<file path="src/rtl/frame_commit_scheduler.sv">
`default_nettype none
// ============================================================================
//  Module   : frame_commit_scheduler
//  Purpose  : Shadow/active coordinate register file with vblank-aligned
//             commit. Software writes the shadow copy through a req/ack
//             handshake and requests a commit; the copy to the active set
//             runs only in vertical blank so no frame mixes old and new
//             sprite positions. Also provides frame tick, frame counter and
//             a saturating count of frames that passed without a commit.
//  Options  : FRAME_COMMIT_AUTO_EN - when defined, any accepted write marks
//             the shadow dirty and the next vblank commits it automatically.
//  Revision : 1.0 - initial release
// ============================================================================
module frame_commit_scheduler #(
  parameter int NUM_REGS = 16,
  parameter int COORD_W  = 11,
  parameter int V_ACTIVE = 480
) (
  input  logic                          Clk,
  input  logic                          Reset,
  input  logic [COORD_W-1:0]            DrawY,
  input  logic                          wr_req,
  input  logic [$clog2(NUM_REGS)-1:0]   wr_idx,
  input  logic [COORD_W-1:0]            wr_data,
  output logic                          wr_ack,
  input  logic                          commit_req,
  output logic                          commit_pending,
  output logic                          commit_done,
  output logic                          busy,
  output logic [NUM_REGS*COORD_W-1:0]   active_flat,
  output logic                          frame_tick,
  output logic [15:0]                   frame_count,
  output logic [7:0]                    stale_frames
);

  localparam int                   IDX_W    = $clog2(NUM_REGS);
  localparam logic [IDX_W-1:0]     LAST_IDX = IDX_W'(NUM_REGS - 1);
  localparam logic [COORD_W-1:0]   V_LINE   = COORD_W'(V_ACTIVE);

  typedef enum logic [1:0] {
    S_IDLE  = 2'd0,
    S_ARMED = 2'd1,
    S_COPY  = 2'd2
  } state_t;

  state_t               state;
  logic [IDX_W-1:0]     copy_idx;
  logic                 rearm;
  logic [COORD_W-1:0]   prev_y;
  logic [COORD_W-1:0]   shadow [NUM_REGS];
  logic [COORD_W-1:0]   active [NUM_REGS];

  logic tick_now;
  logic wr_accept;
  logic auto_go;
  logic start_copy;

  // Rising crossing of the first non-visible line marks vblank start.
  assign tick_now  = (prev_y < V_LINE) && (DrawY >= V_LINE);
  // A new request is taken only when the previous ack has retired; COPY stalls it.
  assign wr_accept = wr_req && !wr_ack && (state != S_COPY);
  // Copy begins on the tick when armed, or when idle with auto-commit pending.
  assign start_copy = frame_tick &&
                      ((state == S_ARMED) || ((state == S_IDLE) && auto_go));

  assign commit_pending = (state == S_ARMED);
  assign busy           = (state == S_COPY);

`ifdef FRAME_COMMIT_AUTO_EN
  logic dirty;

  // Dirty tracks shadow writes not yet committed; clearing at copy start wins.
  always_ff @(posedge Clk or posedge Reset) begin
    if (Reset) begin
      dirty <= 1'b0;
    end else if (start_copy) begin
      dirty <= 1'b0;
    end else if (wr_accept) begin
      dirty <= 1'b1;
    end
  end

  assign auto_go = dirty;
`else
  assign auto_go = 1'b0;
`endif

  // Vblank detection and the free-running frame counter.
  always_ff @(posedge Clk or posedge Reset) begin
    if (Reset) begin
      prev_y      <= '0;
      frame_tick  <= 1'b0;
      frame_count <= 16'd0;
    end else begin
      prev_y     <= DrawY;
      frame_tick <= tick_now;
      if (tick_now) begin
        frame_count <= frame_count + 16'd1;
      end
    end
  end

  // Shadow write port with one-cycle acknowledge; out-of-range indices match no entry.
  always_ff @(posedge Clk or posedge Reset) begin
    if (Reset) begin
      wr_ack <= 1'b0;
      for (int i = 0; i < NUM_REGS; i++) begin
        shadow[i] <= '0;
      end
    end else begin
      wr_ack <= wr_accept;
      for (int i = 0; i < NUM_REGS; i++) begin
        if (wr_accept && (wr_idx == IDX_W'(i))) begin
          shadow[i] <= wr_data;
        end
      end
    end
  end

  // Commit FSM: arms on request, copies one register per cycle during vblank.
  always_ff @(posedge Clk or posedge Reset) begin
    if (Reset) begin
      state        <= S_IDLE;
      copy_idx     <= '0;
      rearm        <= 1'b0;
      commit_done  <= 1'b0;
      stale_frames <= 8'd0;
      for (int i = 0; i < NUM_REGS; i++) begin
        active[i] <= '0;
      end
    end else begin
      commit_done <= 1'b0;

      if (frame_tick && !start_copy && (stale_frames != 8'hFF)) begin
        stale_frames <= stale_frames + 8'd1;
      end

      case (state)
        S_IDLE: begin
          if (start_copy) begin
            state    <= S_COPY;
            copy_idx <= '0;
            rearm    <= 1'b0;
          end else if (commit_req) begin
            state <= S_ARMED;
          end
        end

        S_ARMED: begin
          if (start_copy) begin
            state    <= S_COPY;
            copy_idx <= '0;
            rearm    <= 1'b0;
          end
        end

        S_COPY: begin
          for (int i = 0; i < NUM_REGS; i++) begin
            if (copy_idx == IDX_W'(i)) begin
              active[i] <= shadow[i];
            end
          end
          if (commit_req) begin
            rearm <= 1'b1;
          end
          if (copy_idx == LAST_IDX) begin
            state       <= (rearm || commit_req) ? S_ARMED : S_IDLE;
            rearm       <= 1'b0;
            copy_idx    <= '0;
            commit_done <= 1'b1;
          end else begin
            copy_idx <= copy_idx + IDX_W'(1);
          end
        end

        default: begin
          state <= S_IDLE;
        end
      endcase
    end
  end

  // Flatten the active set for color_mapper.
  for (genvar gi = 0; gi < NUM_REGS; gi++) begin : g_flat
    assign active_flat[gi*COORD_W +: COORD_W] = active[gi];
  end

endmodule
`default_nettype wire

</file>
<file path="config.mk">
export PLATFORM = asap7
export DESIGN_NAME = frame_commit_scheduler
export DESIGN_NICKNAME = d
export VERILOG_FILES = /design/src/rtl/frame_commit_scheduler.sv
export SDC_FILE = /design/constraint.sdc
export NUM_CORES = 1
export LEC_CHECK = 0
export ABC_AREA = 1
export BUFFER_PORTS_ARGS = -buffer_cell BUFx2_ASAP7_75t_R
export CORE_ASPECT_RATIO = 1.4
export CORE_MARGIN = 1
export CORE_UTILIZATION = 30
export CORNER = WC
export DETAILED_ROUTE_END_ITERATION = 10
export GPL_ROUTABILITY_DRIVEN = 1
export PLACE_DENSITY_LB_ADDON = 0.1
export REMOVE_ABC_BUFFERS = 1
export SKIP_LAST_GASP = 1
export SYNTH_ARGS = -nofsm -noshare
export SYNTH_HDL_FRONTEND = slang
export SYNTH_SLANG_ARGS = --single-unit
</file>
<file path="constraint.sdc">
# times in ps, capacitances in fF
create_clock -name Clk -period 2740 [get_ports Clk]
set_clock_uncertainty 20 [all_clocks]
set_input_delay 274 -clock Clk [delete_from_list [all_inputs] [get_ports Clk]]
set_output_delay 274 -clock Clk [all_outputs]
set_load 2 [all_outputs]
</file>
# After elaboration in Yosys (flattened, before gate mapping)
# Index checks and enable logic that the tools add are counted.
# word_totals
in_bits	30
regBits	397
word_cells	149
out_inout_bits	205
# classes
addsub	3
muxes	15
n_lt_le_gt_ge	2
n_eq_ne	39
reduce_logical	49
# ops
operator	n
$eq 4x4->1 const B	16
$reduce_and 2->1	17
$eq 4x3->1 const B	8
$logic_and 1x1->1	22
$add 16x1->16 const B	1
$eq 4x2->1 const B	4
$ge 11x9->1 const B	1
$lt 11x9->1 const B	1
$add 8x1->8 const B	1
$eq 4x1->1 const B	2
$logic_not 4->1	2
$mux 2	4
$mux 4	2
$ne 8x8->1 const B	1
$pmux 4 s2	1
$mux 1	6
$ne 2x1->1 const B	3
$pmux 2 s3	1
$reduce_and 3->1	2
$add 4x1->4 const B	1
$ne 3x2->1 const B	1
$ne 3x3->1 const B	1
$eq 2x1->1 const B	1
$eq 2x2->1 const B	1
other kinds (7)	8

# Longest topological paths before layout
# Gate-level depths: netlist (run 1).
# depth
word_depth	5
mapped_depth	8
mapped_depth_nobuf	7

# Worst setup path after synthesis (run 1)
# No wires, ideal clock.
# synth_timing
path_kind	input port to flip-flop
from	input port DrawY[9]
to	register frame_count[11]
slack_ps	2157.4
path_buffers	1
stages	6
setup_time_ps	34.4
t_arrival_ps	528.1
t_required_ps	2685.6
path_cell_list	NOR2x1 > OAI21x1 > NAND2x1 > BUFx2 > NOR3x1 > XOR2x2
# synth_via
elab_chain_cells	2
# synth_rtl
element	line	rtl
start: declaration	21	input logic [COORD_W-1:0] DrawY,
$ge 11x9->1	59	assign tick_now = (prev_y < V_LINE) && (DrawY >= V_LINE);
$logic_and 1x1->1	59	
end signal: assignment	98	frame_count <= frame_count + 16'd1;
end: declaration	32	output logic [15:0] frame_count,
# Every way passes these cells.
# A chain may end at the register's enable or synchronous reset.

==> PnR_summary.wiki, run 1 <==
{| class="wikitable"
! Metric !! Value
|-
| TritonCTS clock tree || done
|-
| Pin count of the biggest net entering global routing || 76
|-
| Effective utilization at floorplan || 0.3033
|-
| Flip-flop and latch count after synthesis || 392
|-
| Fraction of power consumed by sequential logic || 0.439
|-
| Outcome || complete, no violations
|-
| Port Buffer Count || 229
|-
| Power Dens Cells || about 1000 nW/um^2
|-
| Area of all placed cells without fillers || about 330 um^2
|-
| Area grow syn2layout || 15.53%
|-
| Drt drc || 0
|-
| Final critical-path share of the clock period || 0.2766
|-
| Hold Buf Count CTS || 0
|-
| WP data required || 2876 ps
|-
| Die X || 28.05 um
|-
| Startpoint class of the critical path || primary input
|-
| Multi-input combinational cell area || 107.8 um^2
|-
| Max_slew headroom || 0.1733
|-
| Area of the placeable core || 939.7 um^2
|-
| Flip-flop cell with the highest count after synthesis || DFFASRHQNx1_ASAP7_75t_R
|-
| Worst Path Arrival || 894 ps
|-
| Worst min-delay path category || flip-flop to flip-flop
|-
| Maximum ir drop on the vdd rail || 473.4 uV
|-
| Portion of total power attributed to combinational logic || 0.263
|-
| Count of distinct cell types in the synthesized netlist || 29
|-
| Setup slack, reg-to-reg || approximately 2100 ps
|-
| Share of the synthesized area in the top cell type || 0.5214
|-
| Count of antenna-violating nets left after detailed routing || 0
|-
| DPL Wire Length || 4587 um
|-
| Latest clock arrival within the worst-skew pair || 139 ps
|-
| Site row count || 134
|-
| H-Tree Level Count || 1
|-
| Placer's final routability congestion estimate || 0.5401
|-
| Critical path endpoint category || asynchronous set/reset pin
|-
| Number of buffers inserted during clock tree synthesis || 24
|-
| Cells after synthesis || 1988
|-
| Max Cap Violations || 0
|-
| Proportion of synthesized chip area in sequential cells || 0.5214
|-
| Synthesized area || 285.0 um^2
|-
| Leading cell types by total area after synthesis || DFFASRHQNx1_ASAP7_75t_R 52%, OAI21x1_ASAP7_75t_R 11%, NAND2x1_ASAP7_75t_R 7.2%
|-
| Clock Sink Count || 392
|-
| Switching fraction of total power || 0.3471
|-
| Routed wirelength normalized by instance count || 2.468 um
|-
| Total length of routed wires || between 7000 and 8000 um
|-
| Hold Violations, Final || 0
|-
| Total congestion overflow || 0
|-
| Fraction of final layout cells sized beyond drive strength 1 || 0.1501
|-
| Final period demand of the worst path || 758.0 ps
|-
| Maximum frequency from static timing analysis || 1319 MHz
|-
| Seq. cell area || about 150 um^2
|-
| Highest-count cells in the layout ignoring fill and taps || 392 x DFFASRHQNx1_ASAP7_75t_R, 392 x TIEHIx1_ASAP7_75t_R, 355 x INVx1_ASAP7_75t_R, 269 x OAI21x1_ASAP7_75t_R, 260 x BUFx2_ASAP7_75t_R
|-
| Clock tree buffer depth || 3
|-
| Setup violation total in the final timing report || 0
|-
| Yosys warning count || 1
|-
| Clock power frac || 0.298
|-
| Worst-path fanout max || 72
|-
| Setup repair after global routing missed its margin || false
|-
| Proportion of synthesized flip-flops having asynchronous set or reset || 1.000
|-
| Least-Margin Pin Slew || 264.6 ps
|-
| Register clock-pin slew on the reported worst setup and hold paths || about 24 ps
|-
| Via count of the first global-routing pass || 17.47k
|-
| Post-route setup TNS || 0 ps
|-
| Net count reported at finish || approximately 2.6k
|-
| Total net switching power || 118.8 uW
|-
| Crit Path Category || primary input to asynchronous set/reset pin
|-
| Boundary pin count || 235
|-
| Power Internal || 220.3 uW
|-
| Wire length of the first global-routing pass || 10610 um
|-
| Router iterations before antenna repair || 5
|-
| Vias || 18.72k
|-
| Area after detailed placement || 319.6 um^2
|-
| Final-layout fill cell count || 4669
|-
| Slew Viols, Final || 0
|-
| Total global-route track usage || 0.07778
|-
| Area of the die || around 1100 um^2
|-
| Via count normalized by instance count || 6.512
|-
| Number of inserted diodes || 0
|-
| Die Y-Extent || 38.47 um
|-
| Clock tree root buffer cell || BUFx8_ASAP7_75t_R
|-
| Syn avg cell area || 0.1434 um^2
|-
| Leakage power summed over all cells || 3.125 uW
|-
| Cell taking the most area after synthesis || DFFASRHQNx1_ASAP7_75t_R
|-
| Number of gates resized after CTS || 0
|-
| Drt first-iter violations || 381
|-
| Post-CTS setup buffer count || 0
|}
area by class of cell:
class	count	area share
sequential	392	0.4513
multi-input combinational	1073	0.3273
timing repair buffer	260	0.05845
tie	392	0.05207
inverter	379	0.05172
tap	336	0.02976
clock buffer	36	0.02657
clock inverter	7	0.002790
synthesized netlist by cell type (12+ instances only):
master                   instances
NAND3x1_ASAP7_75t_R             48
OR3x1_ASAP7_75t_R              166
NOR2x1_ASAP7_75t_R              54
XOR2x2_ASAP7_75t_R              13
BUFx3_ASAP7_75t_R               35
OAI21x1_ASAP7_75t_R            269
BUFx2_ASAP7_75t_R               93
INVx1_ASAP7_75t_R              372
AO21x1_ASAP7_75t_R             227
NAND2x1_ASAP7_75t_R            235
AND2x2_ASAP7_75t_R              15
DFFASRHQNx1_ASAP7_75t_R        392
OR2x2_ASAP7_75t_R               12
power by group through the flow:
stage          clock network (uW)  logic, uW  registers, uW
5_1_grt                       108       96.5            152
3_3_place_gp                    0       90.2            152
6_report                      102       90.1            150
3_5_place_dp                    0       91.1            153
4_1_cts                       104       91.4            151
2_1_floorplan                   0       73.5            151
flip-flops by register name (all words and copies together) (netlist names):
name	cells
active_flat	176
commit_done	1
copy_idx	4
frame_count	16
frame_tick	1
prev_y	6
rearm	1
shadow	176
stale_frames	8
state	2
wr_ack	1
metal layers:
| metal | up-vias | global-route usage | routed length [um] | share of wire |
|---|---|---|---|---|
| M1 | 6871 | - | - | - |
| M2 | 10960 | 0.1862 | 2926 | 0.41 |
| M3 | 744 | 0.1648 | 3600 | 0.51 |
| M4 | 150 | 0.01493 | 437 | 0.062 |
| M5 | 2 | 0.01186 | 130 | 0.018 |
| M6 | 0 | 0 | 0 | 0 |
| M7 | - | 0 | 0 | 0 |
worst paths after layout:
check	startpoint	end	depth (start not counted)
max	Reset	active_flat[111]	5
min	shadow[97]	active_flat[86]	2
max reg2reg	state[0]	active_flat[47]	7
min reg2reg	shadow[97]	active_flat[86]	2
max in group Clk	wr_idx[0]	shadow[47]	6
min in group asynchronous	Reset	active_flat[13]	2
per-stage QoR:
step / power (uW) / worst slack [ps] / utilization / std cells / hold slack, ps
final: 342.2 / 1982 / 0.3504 / 2875 / 65.97
after global routing: 356.9 / 1966 / 0.3504 / 2875 / 72.60
after CTS: 346.4 / 2009 / 0.3504 / 2875 / 67.40
after detailed placement: 243.9 / 1865 / 0.3401 / 2832 / 67.80
after global placement: 242.5 / 1867 / 0.3401 / 2832 / 65.27
after floorplan: 225.0 / 526.1 / - / 2236 / 60.01
worst max-delay path, stage by stage:
cell	delay, ps
BUFx2_ASAP7_75t_R	29
INVx4_ASAP7_75t_R	72
BUFx5_ASAP7_75t_R	124
BUFx5_ASAP7_75t_R	140
BUFx5_ASAP7_75t_R	140
cells by family (layout without fill, tap and decap cells):
| kind of cell | Yosys count | count (layout) | share of synthesized area |
|---|---|---|---|
| buf+inv | 522 | 682 | 0.1003 |
| xor+xnor | 13 | 13 | 0.007315 |
| compound gates | 512 | 512 | 0.1864 |
| flops | 392 | 392 | 0.5214 |
| other cells | 1 | 392 | 0.0001535 |
| simple gates | 548 | 548 | 0.1844 |
Power figures use the tool's default switching activity.
==> inputs of run 2 (changes only) <==
==> constraint.sdc (replaced) <==
# times in ps, capacitances in fF
create_clock -name Clk -period 760 [get_ports Clk]
set_clock_uncertainty 20 [all_clocks]
set_input_delay 76 -clock Clk [delete_from_list [all_inputs] [get_ports Clk]]
set_output_delay 76 -clock Clk [all_outputs]
set_load 2 [all_outputs]
==> run 2 against run 1 <==
Net effect: clock-buffer cell count down 2; combinational power grew to 3.6 times the previous value; cell count increased by 2.1%; total power increased to 3.6 times the previous value; critical path depth did not move; die area unchanged; first-iteration DRC count rose by 5.2%; sequential cell count stayed put; cell area grew 1.4%; hold slack worse by 45 ps; sequential share of layout area is 0.64 points lower; critical endpoint is now active_flat[107]; largest cell class unchanged.
==> PnR_summary.wiki, run 2 (synthesized netlist as in run 1, its figures left out) <==
{| class="wikitable"
! Metric !! Value
|-
| Outcome || complete, no violations
|-
| Final design utilization || 0.3554 (+0.005011)
|-
| Total global-route track usage || 0.07969 (+0.001908)
|-
| Biggest cell delay along the critical path || 129 ps (-11 ps)
|-
| R2r worst-path depth || 5 (-2)
|-
| Drt drc || 0 (unchanged)
|-
| Setup violation total in the final timing report || 0 (unchanged)
|-
| Slew Viols, Final || 0 (unchanged)
|-
| Power Internal || 805.2 uW (+270%)
|-
| Startpoint class of the critical path || flip-flop
|-
| Net count reported at finish || 2612 (+2.4%)
|-
| Final Non-Filler Cells || 2935 (+2.1%)
|-
| Area of the placeable core || 939.7 um^2 (unchanged)
|-
| H-Tree Level Count || 1 (unchanged)
|-
| WHS || 21.45 ps (-44.51 ps)
|-
| Slowest stage cell, crit path || INVx3_ASAP7_75t_R
|-
| Latest clock arrival within the worst-skew pair || 139 ps (about the same)
|-
| Max Cap Violations || 0 (unchanged)
|-
| Boundary pin count || 235 (unchanged)
|-
| Total length of routed wires || 7257 um (+2.3%)
|-
| Number of buffers and inverters on the critical path || 1 (-4)
|-
| Placer's final routability congestion estimate || 0.5464 (+1.2%)
|-
| Die Y-Extent || 38.47 um (unchanged)
|-
| Total M4 wirelength after detailed routing || 457 um (+4.6%)
|-
| Clock Sink Count || 392 (unchanged)
|-
| Clock power frac || 0.304 (+0.006)
|-
| Total congestion overflow || 0 (unchanged)
|-
| Number of cells on the critical path || 5 (unchanged)
|-
| M2 Wirelength || 2984 um (+2.0%)
|-
| Total net switching power || 432.4 uW (+260%)
|-
| Area grow syn2layout || 17.18%
|-
| Number of buffers inserted during clock tree synthesis || 24 (unchanged)
|-
| Register clock-pin slew on the reported worst setup and hold paths || 25 ps (about the same)
|-
| Clock tree root buffer cell || BUFx8_ASAP7_75t_R
|-
| Highest-count cells in the layout ignoring fill and taps || 392 x DFFASRHQNx1_ASAP7_75t_R, 392 x TIEHIx1_ASAP7_75t_R, 355 x INVx1_ASAP7_75t_R, 309 x BUFx2_ASAP7_75t_R, 269 x OAI21x1_ASAP7_75t_R
|-
| Die X || 28.05 um (unchanged)
|-
| Setup repair after global routing missed its margin || false
|-
| Worst Path Arrival || 675 ps (-219 ps)
|-
| Max_slew headroom || 0.1336 (-0.03967)
|-
| Power Dens Cells || 3715 nW/um^2 (+260%)
|-
| Final Power || 1241 uW (+260%)
|-
| Effective utilization at floorplan || 0.3033 (unchanged)
|-
| Worst min-delay path category || primary input to flip-flop
|-
| Least-Margin Pin Slew || 277.3 ps (+12.70 ps)
|-
| Port Buffer Count || 229 (unchanged)
|-
| Count of antenna-violating nets left after detailed routing || 0 (unchanged)
|-
| Site row count || 134 (unchanged)
|-
| Routed wirelength normalized by instance count || 2.473 um (+0.19%)
|-
| WP data required || 839 ps (-2037 ps)
|-
| Worst hold path depth || 5 (+3)
|-
| Via count of the first global-routing pass || 17.43k (-0.25%)
|-
| Pin count of the biggest net entering global routing || 75 (-1.3%)
|-
| Hold Violations, Final || 0 (unchanged)
|-
| Fraction of final layout cells sized beyond drive strength 1 || 0.1697 (+0.01962)
|-
| Total M3 wirelength after detailed routing || 3665 um (+1.8%)
|-
| Crit Path Category || flip-flop to flip-flop
|-
| Fraction of power consumed by sequential logic || 0.435 (-0.004)
|-
| Drt first-iter violations || 401 (+5.2%)
|-
| Switching fraction of total power || 0.3485 (+0.001365)
|-
| Worst-path fanout max || 44 (-39%)
|-
| Cell class contributing the biggest share of worst-path delay || simple AND/OR/NAND/NOR gates
|-
| Final critical-path share of the clock period || 0.7848
|-
| Wire length of the first global-routing pass || 10790 um (+1.7%)
|-
| Maximum ir drop on the vdd rail || 1494 uV (+220%)
|-
| Clock tree buffer depth || 3 (unchanged)
|-
| Number of cells after detailed placement || 2838 (+0.21%)
|-
| DPL Wire Length || 4660 um (+1.6%)
|-
| Number of inserted diodes || 0 (unchanged)
|-
| Area of the die || 1079 um^2 (unchanged)
|-
| Critical path endpoint category || flip-flop
|-
| Vias || 19.06k (+1.8%)
|-
| Number of gates resized after CTS || 0 (unchanged)
|-
| Router iterations before antenna repair || 5 (unchanged)
|-
| Post-route setup TNS || 0 ps (unchanged)
|-
| Maximum frequency from static timing analysis || 1677 MHz
|-
| TritonCTS clock tree || done
|-
| Portion of total power attributed to combinational logic || 0.261 (-0.002)
|-
| Leakage power summed over all cells || 3.200 uW (+2.4%)
|-
| Final period demand of the worst path || 596.4 ps
|-
| Critical-path cell list || NAND2x2 > OR3x1 > INVx3 > AO21x1 > NAND2x1
|-
| Via count normalized by instance count || 6.494 (-0.28%)
|}
==> run 2: cell types whose count changed in the layout (fill, tap and decap cells not counted) <==
cell	previous run	this run
CKINVDCx5p33_ASAP7_75t_R	1	0
BUFx8_ASAP7_75t_R	4	5
BUFx2_ASAP7_75t_R	260	309
BUFx6f_ASAP7_75t_R	1	3
INVx8_ASAP7_75t_R	1	0
INVx4_ASAP7_75t_R	2	3
BUFx5_ASAP7_75t_R	4	3
BUFx3_ASAP7_75t_R	3	8
BUFx10_ASAP7_75t_R	2	4
INVx13_ASAP7_75t_R	0	1
INVx6_ASAP7_75t_R	1	0
INVx3_ASAP7_75t_R	7	10
==> run 2: timing repair <==
action | 4_1_cts | 5_1_grt
hold buffers | 54 | 0
setup buffers | 0 | 0
hold endpoints to repair | 79 | 0
==> run 2: path summary, 6_finish.rpt <==
| kind | startpoint | end | slack (ps) |
|---|---|---|---|
| min in group asynchronous | Reset | shadow[152] | 27 |
| max in group asynchronous | Reset | shadow[59] | 491 |
| max | state[0] | active_flat[107] | 164 |
| min reg2reg | shadow[91] | active_flat[80] | 64 |
| min | wr_data[7] | shadow[18] | 21 |
| max reg2reg | state[0] | active_flat[107] | 164 |
==> run 2: metal layers <==
layer,share of wire,track usage
M7,0,0
M6,0,0
M5,0.021,0.01267
M4,0.063,0.01426
M3,0.51,0.1677
M2,0.41,0.1926
==> run 2: final cells by class <==
| type | instances | area (um^2) |
|---|---|---|
| clock buffers | 34 | 8.967 |
| clock inverters | 9 | 0.8602 |
| fillers | 4653 | 605.8 |
| inverters | 379 | 17.03 |
| multi-input cells | 1073 | 107.8 |
| flip-flops and latches | 392 | 148.6 |
| well taps | 336 | 9.798 |
| tie cells | 392 | 17.15 |
| repair buffers | 320 | 23.79 |
==> run 2: worst min-delay path, cell delays in order <==
cell and delay, ps:
BUFx2_ASAP7_75t_R 23, BUFx2_ASAP7_75t_R 26, BUFx2_ASAP7_75t_R 37, NAND3x1_ASAP7_75t_R 26, NAND2x1_ASAP7_75t_R 15
==> run 2: stage by stage <==
stage	instance area, um^2	worst slack (ps)
6_report	334.0	163.6
3_3_place_gp	320.2	163.1
2_1_floorplan	290.2	-1256
5_1_grt	334.0	124.8
4_1_cts	334.0	149.7
3_5_place_dp	320.2	156.9
==> run 2: power by group through the flow <==
| stage | clock, uW | combinational (uW) | sequential [uW] |
|---|---|---|---|
| 3_5_place_dp | 0 | 323 | 549 |
| 3_3_place_gp | 0 | 320 | 548 |
| 5_1_grt | 400 | 347 | 547 |
| 6_report | 377 | 324 | 540 |
| 4_1_cts | 385 | 329 | 541 |
| 2_1_floorplan | 0 | 261 | 544 |
==> inputs of run 3 (changes only) <==
==> constraint.sdc (replaced) <==
# times in ps, capacitances in fF
create_clock -name Clk -period 530 [get_ports Clk]
set_clock_uncertainty 20 [all_clocks]
set_input_delay 53 -clock Clk [delete_from_list [all_inputs] [get_ports Clk]]
set_output_delay 53 -clock Clk [all_outputs]
set_load 2 [all_outputs]
==> run 3 against run 2 <==
Net effect: via count up 0.80%; setup slack worse by 140 ps; cell count grew 1.1%; combinational power is 45% higher; first-iteration DRC count decreased by 3.2%; register-to-register slack got worse by 140 ps; hold slack worse by 13 ps; global-route usage rose by 0.11 points; clock power is 46% higher; non-clock buffer count increased by 30; total power rose by 45%; cell area is 1.1% higher.
==> PnR_summary.wiki, run 3 (synthesized netlist as in run 1, its figures left out) <==
{| class="wikitable"
! Metric !! Value
|-
| Crit Path Category || flip-flop to flip-flop
|-
| Slew Viols, Final || 0 (unchanged)
|-
| Boundary pin count || 235 (unchanged)
|-
| Fraction of final layout cells sized beyond drive strength 1 || 0.1795 (+0.009787)
|-
| H-Tree Level Count || 1 (unchanged)
|-
| Startpoint class of the critical path || flip-flop
|-
| Critical path endpoint category || flip-flop
|-
| Clock Sink Count || 392 (unchanged)
|-
| Die X || 28.05 um (unchanged)
|-
| Seq. cell area || 148.6 um^2 (unchanged)
|-
| Clock tree buffer depth || 3 (unchanged)
|-
| Total congestion overflow || 0 (unchanged)
|-
| Router iterations before antenna repair || 4 (-1)
|-
| Number of gates resized after CTS || 0 (unchanged)
|-
| Via count of the first global-routing pass || 18.05k (+3.6%)
|-
| Count of antenna-violating nets left after detailed routing || 0 (unchanged)
|-
| Post-route setup TNS || 0 ps (unchanged)
|-
| WHS || 8.852 ps (-12.60 ps)
|-
| Final period demand of the worst path || 504.5 ps (-91.90 ps)
|-
| Outcome || complete, no violations
|-
| DPL Wire Length || 4780 um (+2.6%)
|-
| Biggest cell delay along the critical path || 117 ps (-11 ps)
|-
| Pre-CTS WS || 26.99 ps (-129.9 ps)
|-
| Worst-path fanout max || 25 (-43%)
|-
| Maximum ir drop on the vdd rail || 2094 uV (+40%)
|-
| Hold Violations, Final || 0 (unchanged)
|-
| Effective utilization at floorplan || 0.3033 (unchanged)
|-
| Drt first-iter violations || 388 (-3.2%)
|-
| Placer's final routability congestion estimate || 0.5464 (unchanged)
|-
| Worst min-delay path category || primary input to flip-flop
|-
| Total global-route track usage || 0.08074 (+0.001054)
|-
| Area grow syn2layout || 18.48%
|-
| Area of all placed cells without fillers || 337.7 um^2 (+1.1%)
|-
| Final Power || 1795 uW (+45%)
|-
| Vias || 19.21k (+0.80%)
|-
| Register clock-pin slew on the reported worst setup and hold paths || 24 ps (about the same)
|-
| Number of buffers inserted during clock tree synthesis || 24 (unchanged)
|-
| Clock tree root buffer cell || BUFx8_ASAP7_75t_R
|-
| Maximum frequency from static timing analysis || 1982 MHz (+18%)
|-
| Final critical-path share of the clock period || 0.9519 (+0.1672)
|-
| Worst setup margin || 25.47 ps (-138.1 ps)
|-
| Setup violation total in the final timing report || 0 (unchanged)
|-
| Net count reported at finish || 2642 (+1.1%)
|-
| Max_slew headroom || 0.2190 (+0.08545)
|-
| Die Y-Extent || 38.47 um (unchanged)
|-
| Leakage power summed over all cells || 3.277 uW (+2.4%)
|-
| Critical-path cell list || NAND2x2 > AND4x1 > BUFx5 > NAND3x1 > NAND2x1
|-
| Number of inserted diodes || 0 (unchanged)
|-
| Port Buffer Count || 229 (unchanged)
|-
| Total length of routed wires || 7337 um (+1.1%)
|-
| Critical register-to-register path startpoint || state[0]
|-
| Max Cap Violations || 0 (unchanged)
|-
| Beginning of the worst hold path || wr_data[6]
|-
| Pin count of the biggest net entering global routing || 62 (-17%)
|-
| Drt drc || 0 (unchanged)
|-
| Wire length of the first global-routing pass || 10950 um (+1.5%)
|-
| Routed wirelength normalized by instance count || 2.474 um (about the same)
|-
| Final-layout fill cell count || 4697 (+0.95%)
|-
| WP data required || 616 ps (-223 ps)
|-
| Origin of the worst setup path || state[0]
|-
| Area after detailed placement || 322.8 um^2 (+0.82%)
|-
| Cell class contributing the biggest share of worst-path delay || simple AND/OR/NAND/NOR gates
|-
| Worst Path Arrival || 590 ps (-85 ps)
|-
| Latest clock arrival within the worst-skew pair || 139 ps (about the same)
|-
| Power Dens Cells || 5316 nW/um^2 (+43%)
|-
| Area of the placeable core || 939.7 um^2 (unchanged)
|-
| Number of buffers and inverters on the critical path || 1 (unchanged)
|-
| Via count normalized by instance count || 6.478 (-0.26%)
|-
| Area of the die || 1079 um^2 (unchanged)
|-
| Site row count || 134 (unchanged)
|-
| Highest-count cells in the layout ignoring fill and taps || 392 x DFFASRHQNx1_ASAP7_75t_R, 392 x TIEHIx1_ASAP7_75t_R, 355 x INVx1_ASAP7_75t_R, 315 x BUFx2_ASAP7_75t_R, 269 x OAI21x1_ASAP7_75t_R
|-
| Setup repair after global routing missed its margin || false
|-
| Least-Margin Pin Slew || 249.9 ps (-27.35 ps)
|-
| TritonCTS clock tree || done
|-
| Slowest stage cell, crit path || DFFASRHQNx1_ASAP7_75t_R
|-
| Multi-input combinational cell area || 107.8 um^2 (unchanged)
|}
-- run 3: routing by layer --
metal | part of all wire | GRT usage | vias to the layer above | wire (um)
M5 | 0.018 | 0.01171 | 0 | 135
M2 | 0.40 | 0.1885 | 11150 | 2920
M6 | 0 | 0 | 0 | 0
M4 | 0.066 | 0.01532 | 136 | 484
M1 | - | - | 7052 | -
M3 | 0.52 | 0.1755 | 878 | 3797
M7 | 0 | 0 | - | 0
-- run 3: worst register-to-register path: stages, from the launching register on --
cell and delay (ps):
DFFASRHQNx1_ASAP7_75t_R 117, NAND2x2_ASAP7_75t_R 65, AND4x1_ASAP7_75t_R 113, BUFx5_ASAP7_75t_R 100, NAND3x1_ASAP7_75t_R 32, NAND2x1_ASAP7_75t_R 25
-- run 3: report_power, final --
group          internal, uW  total [uW]  leakage [uW]  switching (uW)
Sequential              692         775         0.804            82.0
Clock                   301         551         0.213             250
Combinational           181         469          2.26             286
Total                  1170        1800          3.28             618
-- run 3: area by class of cell --
class,instances,share of cell area
Inverter,379,0.05043
Tie cell,392,0.05078
Timing Repair Buffer,350,0.07971
Tap cell,336,0.02902
Clock inverter,6,0.002288
Multi-Input combinational cell,1073,0.3192
Sequential cell,392,0.4401
Clock buffer,38,0.02854
-- run 3: metrics by stage --
stage	instances	util
floorplan	2236	-
global placement	2861	0.3435
detailed placement	2861	0.3435
CTS	2966	0.3593
global route	2966	0.3593
finish	2966	0.3593
-- run 3: path summary, 6_finish.rpt --
path	slack, ps	depth (start not counted)	end
worst min register to register	67	1	rearm
min in group asynchronous	33	5	shadow[30]
worst max register to register	25	5	shadow[3]
worst max-delay path	25	5	shadow[3]
max in group asynchronous	354	6	shadow[140]
worst min-delay path	9	5	shadow[28]
-- run 3: timing repair --
action / 4_1_cts / 5_1_grt
hold buffers: 61 / 0
setup buffers: 0 / 0
hold endpoints to repair: 94 / 0
